`src/rtl/regfile_dump.sv`:
```
// regfile_dump: sequential reader for the register file debug port.
//
// On a start pulse in IDLE it walks debug_addr over the inclusive range
// [range_lo, range_hi], captures each debug_data value and streams it out as
// one word per register on a valid/ready interface.
//
// Ports:
//   clk, reset          clock, asynchronous active-high reset
//   start, abort        dump request (IDLE only) / synchronous cancel
//   range_lo, range_hi  inclusive register range, sampled with start
//   busy, done          dump in progress / one-cycle completion pulse
//   debug_addr          registered address to the register file debug port
//   debug_data          raw register contents at debug_addr
//   out_valid/out_ready stream handshake
//   out_data, out_index captured value and its register number
//   out_last            marks the word for range_hi
`timescale 1ns/1ps
module regfile_dump #(
  parameter int DATA_WIDTH    = 16,
  parameter int REGADDR_WIDTH = 4,
  parameter int NUM_REGS      = 1 << REGADDR_WIDTH
) (
  input  logic                     clk,
  input  logic                     reset,
  input  logic                     start,
  input  logic                     abort,
  input  logic [REGADDR_WIDTH-1:0] range_lo,
  input  logic [REGADDR_WIDTH-1:0] range_hi,
  output logic                     busy,
  output logic                     done,
  output logic [REGADDR_WIDTH-1:0] debug_addr,
  input  logic [DATA_WIDTH-1:0]    debug_data,
  output logic                     out_valid,
  input  logic                     out_ready,
  output logic [DATA_WIDTH-1:0]    out_data,
  output logic [REGADDR_WIDTH-1:0] out_index,
  output logic                     out_last
);

  localparam logic [REGADDR_WIDTH-1:0] MAX_IDX = REGADDR_WIDTH'(NUM_REGS - 1);

  typedef enum logic [1:0] {IDLE, FETCH, SEND} state_t;

  state_t                     state;
  logic [REGADDR_WIDTH-1:0]   hi_q;
  logic [REGADDR_WIDTH-1:0]   lo_c, hi_c;

  // Bounds past the last register are pulled back onto it.
  always_comb begin
    lo_c = range_lo;
    hi_c = range_hi;
    if (int'(range_lo) >= NUM_REGS) lo_c = MAX_IDX;
    if (int'(range_hi) >= NUM_REGS) hi_c = MAX_IDX;
  end

  always_ff @(posedge clk or posedge reset) begin
    if (reset) begin
      state      <= IDLE;
      hi_q       <= '0;
      busy       <= 1'b0;
      done       <= 1'b0;
      debug_addr <= '0;
      out_valid  <= 1'b0;
      out_data   <= '0;
      out_index  <= '0;
      out_last   <= 1'b0;
    end else begin
      done <= 1'b0;
      case (state)
        IDLE: begin
          if (start) begin
            if (lo_c <= hi_c) begin
              hi_q       <= hi_c;
              debug_addr <= lo_c;
              busy       <= 1'b1;
              state      <= FETCH;
            end else begin
              // Empty range: nothing to stream, just report completion.
              done <= 1'b1;
            end
          end
        end
        FETCH: begin
          if (abort) begin
            out_valid <= 1'b0;
            busy      <= 1'b0;
            state     <= IDLE;
          end else begin
            // debug_data settles during FETCH for the address set last edge.
            out_data  <= debug_data;
            out_index <= debug_addr;
            out_last  <= (debug_addr == hi_q);
            out_valid <= 1'b1;
            state     <= SEND;
          end
        end
        SEND: begin
          // Abort wins over a same-cycle handshake; that word is dropped.
          if (abort) begin
            out_valid <= 1'b0;
            busy      <= 1'b0;
            state     <= IDLE;
          end else if (out_ready) begin
            out_valid <= 1'b0;
            if (out_last) begin
              busy  <= 1'b0;
              done  <= 1'b1;
              state <= IDLE;
            end else begin
              // Not last implies debug_addr < hi_q, so this never wraps.
              debug_addr <= debug_addr + 1'b1;
              state      <= FETCH;
            end
          end
        end
        default: begin
          out_valid <= 1'b0;
          busy      <= 1'b0;
          state     <= IDLE;
        end
      endcase
    end
  end

endmodule

```
`config.mk`:
```
export PLATFORM = ihp-sg13g2
export DESIGN_NAME = regfile_dump
export DESIGN_NICKNAME = d
export VERILOG_FILES = /design/src/rtl/regfile_dump.sv
export SDC_FILE = /design/constraint.sdc
export NUM_CORES = 1
export LEC_CHECK = 0
export BUFFER_PORTS_ARGS = -buffer_cell sg13g2_buf_2
export CORE_MARGIN = 20
export CORE_UTILIZATION = 40
export CTS_CLUSTER_SIZE = 4
export DETAILED_ROUTE_END_ITERATION = 6
export GPL_TIMING_DRIVEN = 0
export PLACE_DENSITY = 0.66
export SKIP_LAST_GASP = 1
export SYNTH_ARGS = -nofsm -noshare
export SYNTH_HDL_FRONTEND = slang
export SYNTH_SLANG_ARGS = --single-unit
```
`constraint.sdc`:
```
create_clock -name clk -period 4.55 [get_ports clk]
set_clock_uncertainty 0.15 [all_clocks]
set_input_delay 1.1375 -clock clk [delete_from_list [all_inputs] [get_ports clk]]
set_output_delay 1.1375 -clock clk [all_outputs]
set_load 0.01 [all_outputs]
```
Yosys cells after proc, flatten, opt, wreduce, memory -nomap -nowiden:

Index checks and enable logic that the tools add are counted.

* flip-flop bits (word level): 34
* bits in latches: 0
* memory bits (writable): 0
* bits in read-only memories: 0
* bits of input ports: 29
* output and inout port bits: 28
* word-level logic and storage cells: 62
* memories kept: 0

* add/sub/neg operators: 1
* $mul: 0
* divide/modulo/power cells: 0
* $lt $le $gt $ge: 1
* equality and inequality tests: 11
* shifts and indexed selects: 0
* multiplexer cells: 30
* bitwise gates (word level): 2
* reduce and logical (&&, ||, !) cells: 8

Operator list (count)
* 4-bit 2-to-1 mux: 5
* 1-bit 2-to-1 mux: 15
* 2-bit != test (second input constant): 6
* 2-bit 2-to-1 mux: 5
* 4-bit one-hot mux with 2 select lines: 1
* 3-bit != test (second input constant): 2
* 1-bit one-hot mux with 3 select lines: 2
* 2-bit one-hot mux with 3 select lines: 1
* 3-bit AND reduction: 2
* 6-bit AND reduction: 1
* 5-bit AND reduction: 1
* 4-bit by 1-bit adder with 4-bit output (second input constant): 1
* 4-bit equality test: 1
* 4-bit <= comparator: 1
* 2-bit AND reduction: 2
* 2-bit by 1-bit equality test with 1-bit output (second input constant): 1
* 2-bit equality test (second input constant): 1
* 2-bit zero test: 1
* 1-bit NOT: 2
* 1-bit one-hot mux with 2 select lines: 1
* 2-bit nonzero test: 1

Depth between registers and ports, before layout:

Gate-level depths: netlist of run 1.

* depth in word-level cells: 5
* gate-level depth with buffers: 8
* gate-level depth less buffers: 6

Worst setup path before layout of run 1:

OpenSTA, ideal clock, no wires.

* path kind: input-to-reg
* from: in range_lo[0]
* to: reg debug_addr[3]
* library setup time: 126 ps
* arrival time: 2058 ps
* required time: 4274 ps
* path slack: 2217 ps
* stages: 8
* path buffers: 2
* path through: nor2b_1 > a221oi_1 > o21ai_1 > a221oi_1 > buf_2 > or2_2 > buf_8 > a22oi_1

* word-level cells in the longest chain between the ends: 3

Ends and longest elaborated chain
* from (decl): RTL line 27 `input logic [REGADDR_WIDTH-1:0] range_lo,`
* 4-bit <= comparator: RTL line 72 `if (lo_c <= hi_c) begin`
* 2-bit != test (no source line)
* 6-bit AND reduction (no source line)
* to (signal assigned): RTL line 74 `debug_addr <= lo_c;`
* to (signal assigned): RTL line 111 `debug_addr <= debug_addr + 1'b1;`
* to (decl): RTL line 31 `output logic [REGADDR_WIDTH-1:0] debug_addr,`

No other way between the ends.
A chain may end at the register's enable or synchronous reset.

Final worst setup path of run 1:

Same ends and word-level chain as after synthesis.

==> impl_metrics.json, run 1 <==
{
  "cts_sinks": 34,
  "grt_util_all_layers": 0.0552,
  "dpl_worst_slack_ns": 1.95,
  "antenna_found_initial": 0,
  "pwr_density_cell_nw_per_um2": 272,
  "path_max_fanout": 7,
  "p_total_mw": 0.959,
  "synth_cell_types": 23,
  "yosysWarnings": 1,
  "status": "complete, no violations",
  "wl_metal3_mm": 2.87,
  "worst_slack_ns": 2.17,
  "p_leak_nw": 212,
  "ioPinCount": 57,
  "top_usage_layer": "Metal2",
  "final_area_um2": 3530,
  "crit_path_end_kind": "register",
  "min_path_type": "reg2reg",
  "max_clock_freq_mhz": 419,
  "timing_hold_violations_final": 0,
  "core_um2": 6590,
  "first_pass_iters": 4,
  "grt_util_metal3": 0.0893,
  "cp.required_ns": 4.50,
  "rsz0062_at_grt": "no",
  "syn_to_final_growth_pct": 26.1,
  "syn-num-nets": 166,
  "route.detailed.drc": 0,
  "min_period_over_period": 0.524,
  "vdd_ir_drop_max_mv": 2.71,
  "nets": 241,
  "gp_congestion": 0.601,
  "timing.hold.ws_ns": 0.142,
  "path_cells": "buf_2, nor2b_1, a221oi_1, o21ai_1, a221oi_1, buf_2, or2_2, buf_8, a22oi_1",
  "final_cell_mix": "buf_2 (57), dfrbpq_1 (34), mux2_1 (22)",
  "worstMarginPinSlew_ns": 0.278,
  "grt_pass1_vias": 1290,
  "crit_arrival_ns": 2.33,
  "maxCapViolCount": 0,
  "syn_area_um2": 2800,
  "diodes": 0,
  "startpoint_type": "primary input",
  "cts_hold_buf": 0,
  "initial_utilization": 0.424,
  "clkTransAtPathRegs_ns": 0.04,
  "ys_seq_area_frac": 0.595,
  "vias": 1266,
  "metal2_length_mm": 3.05,
  "cts.htree.levels": 3,
  "grt_max_degree": 9,
  "grt_util_metal2": 0.137,
  "root_buffer": "buf_4",
  "path_buf_inv": 3,
  "final_common_cell": "buf_2",
  "tap_cells": 0,
  "placed_cell_area_um2": 3360,
  "grt_use_metal4": 0,
  "max_stage_delay_ns": 0.26,
  "maxSlewViolCount": 0,
  "worstSkewPairLatency_ns": 0.22,
  "tns_ns": 0,
  "portBuffers": 56,
  "vias_per_cell": 5.86,
  "dr.first_iter.drc_count": 66,
  "grt_pass1_wl_mm": 9.03,
  "cts_setup_buffers": 0,
  "clockBufferDepth": 2,
  "std_cell_rows": 21,
  "dp_hpwl_mm": 4.84,
  "synth_cells": 137,
  "fanout_violations": 0,
  "setup_viol": 0,
  "cts_resized": 0,
  "die_w_um": 124,
  "cts-buffers-inserted": 9,
  "fin_crit_ns": 2.38,
  "ys_seq_elements": 34,
  "wl_metal4_um": 34,
  "crit_family": "compound AO/OA/AOI/OAI gates",
  "crit_type": "in2reg",
  "die_h_um": 124,
  "syn_area_per_cell_um2": 20.4,
  "max_slew_margin": 0.889,
  "totalWireLength_mm": 5.96,
  "fp.dieArea_um2": 15300,
  "cts_tree": "built",
  "ant_nets": 0,
  "overflow": 0,
  "crit_slowest_cell": "a221oi_1",
  "wl_per_cell_um": 27.6,
  "drive_gt1_frac": 0.315
}
[cell type report]
class,count,area [um2]
fillers,372,3060
flip-flops and latches,34,1670
multi-input cells,93,1050
repair buffers,64,566
clock buffers,9,131
plain buffers,4,47.2
clock inverters,6,32.7
inverters,6,32.7
[power by group]
| group | total, mW | internal, mW | switching, mW |
|---|---|---|---|
| clock network | 0.147 | 0.0763 | 0.0708 |
| logic | 0.220 | 0.122 | 0.0980 |
| registers | 0.591 | 0.545 | 0.0465 |
| total | 0.959 | 0.744 | 0.215 |
[Yosys cell counts (all sizes together)]
cell type	instances	area [um2]
mux2	22	399
and2	2	18.1
nand3	1	9.07
nand3b	1	12.7
nand2	6	43.5
o21ai	11	99.8
nor3	2	18.1
nor2	16	116
a21oi	9	81.6
xnor2	4	58.1
a22oi	3	32.5
inv	6	32.7
a21o	1	12.7
nand2b	3	27.2
a221oi	2	29.0
dfrbpq	34	1670
nand4	1	10.9
or2	2	20.0
nor2b	7	63.5
buf	4	47.2
[final timing paths]
kind | from | end | slack [ns] | depth (start not counted)
max | range_lo[0] | debug_addr[3] | 2.17 | 9
min | out_index[0] | out_index[0] | 0.14 | 2
max reg2reg | state[0] | debug_addr[3] | 3.15 | 6
min reg2reg | out_index[0] | out_index[0] | 0.14 | 2
max in group asynchronous | reset | out_data[14] | 2.58 | 5
min in group asynchronous | reset | out_data[3] | 1.11 | 3
[sequential cells by signal (all words and copies together) (netlist names)]
| register | flops |
|---|---|
| busy | 1 |
| out_valid | 1 |
| out_data | 16 |
| done | 1 |
| hi_q | 4 |
| out_last | 1 |
| debug_addr | 4 |
| out_index | 4 |
| state | 2 |
[kinds of logic (layout without fill, tap and decap cells)]
kind of cell / count (synthesis) / after routing / share of synthesized area
buffers and inverters: 10 / 89 / 0.0285
multiplexers: 22 / 22 / 0.143
AO/OA/AOI/OAI: 26 / 26 / 0.0914
XOR/XNOR: 4 / 4 / 0.0208
AND/OR/NAND/NOR: 41 / 41 / 0.121
flip-flops: 34 / 34 / 0.595
[per-layer routing]
metal,vias up,part of all wire
Metal2,604,0.51
Metal4,0,0.0057
Metal1,651,-
Metal3,11,0.48
Metal5,-,0
[worst reg2reg max path, stage delays in order, from the launching register on]
cell and delay (ns):
dfrbpq_1 0.22, nand2b_1 0.23, nor3_1 0.21, nor2b_1 0.20, or2_2 0.14, buf_8 0.07, a22oi_1 0.05
[through the flow]
step	util	cells
after floorplan	-	137
after global placement	0.502	193
after detailed placement	0.510	201
after CTS	0.535	216
after global routing	0.535	216
final	0.535	216
(Power assumes the default switching activity.)
==> inputs of run 2 (changes only) <==
ABC_AREA = 1   (was default)
clock period = 2.2 ns   (was 4.55 ns; I/O delays follow)
==> run 2 against run 1 <==
Synthesized cell count grew 5.1%. Flip-flop and latch count is the same. Sequential power grew 110%. Final area grew 1.0%. Clock-buffer cell count is the same. Global-route usage shrank 0.29 points. Critical path depth shrank 2. Critical endpoint is now out_data[9]. Wire length shrank 6.2%. Non-clock buffer count grew 3. Worst hold slack lost 0.0041 ns. Die area grew 0.35%.
==> impl_metrics.json, run 2 <==
{
  "status": "complete, no violations",
  "grt_util_metal2": 0.121,
  "cts_sinks": 34,
  "grt_pass1_wl_mm": 8.79,
  "maxSlewViolCount": 0,
  "top_usage_layer": "Metal2",
  "first_pass_iters": 4,
  "path_cells": "buf_2, nor3_2, buf_4, buf_1, buf_8, buf_1, mux2_1",
  "dr.first_iter.drc_count": 57,
  "syn_to_final_growth_pct": 26.7,
  "synth_commonest_cells": "dfrbpq_1 (34), nand2_1 (22), mux2_1 (17)",
  "p_leak_nw": 212,
  "overflow": 0,
  "grt_pass1_vias": 1341,
  "maxCapViolCount": 0,
  "ioPinCount": 57,
  "layout.cells.non_filler": 226,
  "tns_ns": 0,
  "ff2ff_path_depth": 7,
  "synth_cell_types": 23,
  "vdd_ir_drop_max_mv": 7.26,
  "numPlacedInstances": 211,
  "root_buffer": "buf_4",
  "syn-num-nets": 173,
  "cts_resized": 0,
  "pwr_density_cell_nw_per_um2": 559,
  "final_cell_mix": "buf_2 (57), dfrbpq_1 (34), nand2_1 (22)",
  "final_common_cell": "buf_2",
  "syn_area_per_cell_um2": 19.5,
  "tap_cells": 0,
  "synth_top_area_cell": "dfrbpq_1",
  "max_slew_margin": 0.907,
  "vias_per_cell": 5.41,
  "switching_share": 0.224,
  "holdPathStages": 2,
  "startpoint_type": "primary input",
  "std_cell_rows": 21,
  "synth.area.top_cells": "dfrbpq_1 (59%), mux2_1 (11%), nand2_1 (5.7%)",
  "cts-buffers-inserted": 9,
  "min_path_type": "reg2reg",
  "synth.most_common_cell": "dfrbpq_1",
  "die_h_um": 124,
  "synth_cells": 144,
  "ff2ff_setup_slack_ns": 0.72,
  "power_frac_comb": 0.232,
  "cts_hold_buf": 0,
  "ys_seq_elements": 34,
  "yosysWarnings": 1,
  "route.detailed.drc": 0,
  "core_um2": 6630,
  "nets": 251,
  "grt_util_metal3": 0.0914,
  "cts_tree": "built",
  "crit_slowest_cell": "mux2_1",
  "grt_max_degree": 9,
  "crit_path_end_kind": "register",
  "setup_viol": 0,
  "syn_area_um2": 2810,
  "crit_path_frequent_cell": "buf_1",
  "initial_utilization": 0.424,
  "fp.dieArea_um2": 15300,
  "crit_type": "in2reg",
  "wl_per_cell_um": 24.7,
  "largest_reg_flops": 16,
  "fanout_violations": 0,
  "drive_gt1_frac": 0.358,
  "clockPowerShare": 0.151,
  "max_stage_delay_ns": 0.22,
  "rsz0062_at_grt": "no",
  "clkTransAtPathRegs_ns": 0.04,
  "antenna_found_initial": 0,
  "cts.htree.levels": 3,
  "min_period_over_period": 0.748,
  "diodes": 0,
  "worstMarginPinSlew_ns": 0.234,
  "power.switching_mw": 0.446,
  "grt_util_all_layers": 0.0523,
  "totalWireLength_mm": 5.59,
  "ys_seq_area_frac": 0.592,
  "netlist.area_leader.share": 0.592,
  "gp_congestion": 0.543,
  "path_max_fanout": 8,
  "clockBufferDepth": 2,
  "worstSkewPairLatency_ns": 0.22,
  "cp.required_ns": 2.15,
  "ant_nets": 0,
  "p_int_mw": 1.54,
  "fin_crit_ns": 1.65,
  "crit_arrival_ns": 1.60,
  "timing_hold_violations_final": 0,
  "synth_ff_type": "dfrbpq_1",
  "portBuffers": 56,
  "vias": 1223,
  "cts_setup_buffers": 0,
  "regMostFlops": "out_data",
  "dp_hpwl_mm": 4.62,
  "max_clock_freq_mhz": 607,
  "die_w_um": 124,
  "p_seq_frac": 0.617,
  "grt_use_metal4": 0
}
## run 2: changes by cell type in the layout (fill, tap and decap cells not counted), moves of 3 or more
cell,change
mux2_1,-5
nand2_1,+16
o21ai_1,+3
inv_2,+5
nor2b_1,-6
nor2_1,-4
a21oi_1,-5
nand2_2,+4
## run 2: final cells by class
| class | instances | area, um2 |
|---|---|---|
| Fill cell | 389 | 3070 |
| Sequential cell | 34 | 1670 |
| Multi-Input combinational cell | 92 | 994 |
| Timing Repair Buffer | 67 | 588 |
| Clock buffer | 9 | 131 |
| Inverter | 14 | 90.7 |
| Buffer | 4 | 61.7 |
| Clock inverter | 6 | 32.7 |
## run 2: critical path, delay by kind of cell
kind	cells	cell delay [ns]
simple gates	1	0.09
buf+inv	5	0.74
mux	1	0.22
## run 2: final timing paths
kind                          start       endpoint
hold / removal                 busy           busy
min in group asynchronous     reset    out_data[5]
setup / recovery              abort    out_data[9]
hold reg to reg                busy           busy
setup reg to reg           state[0]    out_data[9]
max in group asynchronous     reset  debug_addr[0]
## run 2: cell families after synthesis
logic type | Yosys count | share of synthesized area
and+or+nand+nor | 48 | 0.141
DFF | 34 | 0.592
AOI/OAI and AO/OA | 20 | 0.0664
buffers and inverters | 18 | 0.0542
muxes | 17 | 0.110
xor gates and xnor gates | 7 | 0.0361
## run 2: stage by stage
step | util | area [um2] | hold slack [ns] | worst slack (ns) | power, mW
3_5_place_dp | 0.513 | 3400 | 0.132 | 0.306 | 1.71
3_3_place_gp | 0.501 | 3320 | 0.127 | 0.442 | 1.69
5_1_grt | 0.537 | 3560 | 0.175 | 0.517 | 2.10
6_report | 0.537 | 3560 | 0.138 | 0.554 | 1.99
4_1_cts | 0.537 | 3560 | 0.144 | 0.547 | 2.02
2_1_floorplan | - | 2810 | 0.125 | 0.703 | 1.47
## run 2: power groups by stage
stage | clock, mW | sequential, mW | combinational, mW
finish | 0.300 | 1.23 | 0.462
global route | 0.338 | 1.25 | 0.509
CTS | 0.309 | 1.23 | 0.475
detailed placement | 0 | 1.24 | 0.474
global placement | 0 | 1.23 | 0.458
floorplan | 0 | 1.26 | 0.205
## run 2: per-layer routing
metal / share of wire / wire, um / up-vias
Metal5: 0 / 0 / -
Metal1: - / - / 662
Metal4: 0.0075 / 42 / 0
Metal2: 0.51 / 2830 / 549
Metal3: 0.49 / 2720 / 12
==> inputs of run 3 (changes only) <==
ABC_AREA = 0   (was 1)
PLACE_DENSITY = 0.69   (was 0.66)
clock period = 1.5 ns   (was 2.2 ns; I/O delays follow)
==> run 3 against run 2 <==
Setup slack worse by 0.52 ns. Via count up 4.9%. Clock power increased by 51%. Register-to-register slack lost 0.56 ns. Combinational power up 47%. Worst hold slack improved by 0.0056 ns. Critical path type unchanged. Largest cell class unchanged. Largest power group unchanged. Highest routed layer unchanged.
==> impl_metrics.json, run 3 (same netlist as run 1, synthesis figures left out) <==
{
  "dp_hpwl_mm": 4.89,
  "largest_reg_flops": 16,
  "worst_slack_ns": 0.0304,
  "cts_hold_buf": 0,
  "max_slew_margin": 0.907,
  "maxCapViolCount": 0,
  "grt_util_all_layers": 0.0558,
  "tap_cells": 0,
  "rsz0062_at_grt": "yes",
  "die_w_um": 124,
  "cts.htree.levels": 3,
  "ff2ff_setup_slack_ns": 0.16,
  "setup_viol": 0,
  "diodes": 0,
  "pwr_density_cell_nw_per_um2": 805,
  "first_pass_iters": 4,
  "grt_pass1_wl_mm": 9.26,
  "wl_metal4_um": 119,
  "r2r_end": "debug_addr[3]",
  "ff2ff_path_depth": 6,
  "gp_congestion": 0.565,
  "worstSkewPairLatency_ns": 0.22,
  "final_common_cell": "buf_2",
  "status": "complete, no violations",
  "min_period_over_period": 0.980,
  "crit_type": "in2reg",
  "path_max_fanout": 4,
  "clkTransAtPathRegs_ns": 0.04,
  "cts_tree": "built",
  "core_um2": 6590,
  "regToRegStartpoint": "state[1]",
  "startpoint_type": "primary input",
  "multiInputGateArea_um2": 1060,
  "worstMarginPinSlew_ns": 0.233,
  "ioPinCount": 57,
  "seq_area_um2": 1670,
  "crit_arrival_ns": 1.43,
  "final_area_um2": 3640,
  "ant_nets": 0,
  "p_leak_nw": 207,
  "maxSlewViolCount": 0,
  "placed_cell_area_um2": 3360,
  "wl_per_cell_um": 27.3,
  "overflow": 0,
  "totalWireLength_mm": 6.09,
  "timing.hold.ws_ns": 0.144,
  "dpl_worst_slack_ns": -0.363,
  "syn_to_final_growth_pct": 30.1,
  "grt_max_degree": 9,
  "fanout_violations": 0,
  "fillers": 367,
  "clockBufferDepth": 2,
  "startpoint": "range_lo[1]",
  "die_h_um": 124,
  "final_cell_mix": "buf_2 (58), dfrbpq_1 (34), mux2_1 (22)",
  "std_cell_rows": 21,
  "route.detailed.drc": 0,
  "timing_hold_violations_final": 0,
  "max_clock_freq_mhz": 680,
  "wl_metal3_mm": 2.78,
  "vias_per_cell": 5.75,
  "fin_crit_ns": 1.47,
  "drive_gt1_frac": 0.327,
  "cts-buffers-inserted": 9,
  "min_path_type": "reg2reg",
  "nets": 248,
  "regMostFlops": "out_data",
  "metal2_length_mm": 3.20,
  "crit_end": "hi_q[1]",
  "numPlacedInstances": 201,
  "portBuffers": 56,
  "fp.dieArea_um2": 15300,
  "p_total_mw": 2.93,
  "cts_sinks": 34,
  "initial_utilization": 0.424,
  "vdd_ir_drop_max_mv": 4.49,
  "root_buffer": "buf_4",
  "antenna_found_initial": 0,
  "dr.first_iter.drc_count": 90,
  "cp.required_ns": 1.46,
  "grt_pass1_vias": 1364,
  "vias": 1283,
  "layout.cells.non_filler": 223,
  "crit_path_end_kind": "register"
}
[run 3: changes by cell type in the layout (fill, tap and decap cells not counted), sizes merged, moves of 4 or more]
cell   before  now
inv        20   12
mux2       17   22
nand2      26    6
buf        80   84
nor2b       1    7
a21oi       4    9
nor2       12   16
[run 3: how the worst min path moves through the flow]
stage | depth (start not counted) | start | end | slack [ns]
floorplan | 2 | out_index[0] | out_index[0] | 0.14
global placement | 2 | out_index[0] | out_index[0] | 0.13
detailed placement | 2 | out_index[0] | out_index[0] | 0.13
CTS | 2 | out_index[0] | out_index[0] | 0.15
global route | 2 | abort | state[1] | 0.14
finish | 2 | out_index[0] | out_index[0] | 0.14
[run 3: report_power, final]
| group | switching, mW | internal, mW |
|---|---|---|
| combinational | 0.295 | 0.384 |
| sequential | 0.145 | 1.65 |
| clock | 0.220 | 0.232 |
| total | 0.661 | 2.27 |
[run 3: timing repair]
action,4_1_cts,5_1_grt
setup buffers,4,4
endpoints found under the hold margin,0,0
cloned,0,0
endpoints found under the setup margin,8,7
pin swaps,1,5
gates resized for setup,0,7
[run 3: area by class of cell]
cell class	instances	area share
plain buffers	3	0.00648
clock buffers	9	0.0359
clock inverters	6	0.00897
inverters	6	0.00947
multi-input cells	93	0.290
flip-flops and latches	34	0.458
repair buffers	72	0.191
[run 3: worst max-delay path: stages]
cell,delay (ns)
buf_16,0.06
nand2b_1,0.08
a221oi_1,0.23
o21ai_1,0.14
a221oi_1,0.16
buf_2,0.15
buf_8,0.09
mux2_1,0.15
[run 3: metrics by stage]
step / utilization / setup TNS, ns
floorplan: - / -0.186
global placement: 0.502 / -4.14
detailed placement: 0.510 / -3.13
CTS: 0.542 / 0
global route: 0.552 / -0.155
finish: 0.552 / 0
[run 3: layer usage]
metal	share of wire	global-route usage	vias to the layer above
Metal4	0.020	0	0
Metal5	0	0	-
Metal1	-	-	667
Metal3	0.46	0.0896	29
Metal2	0.52	0.140	587
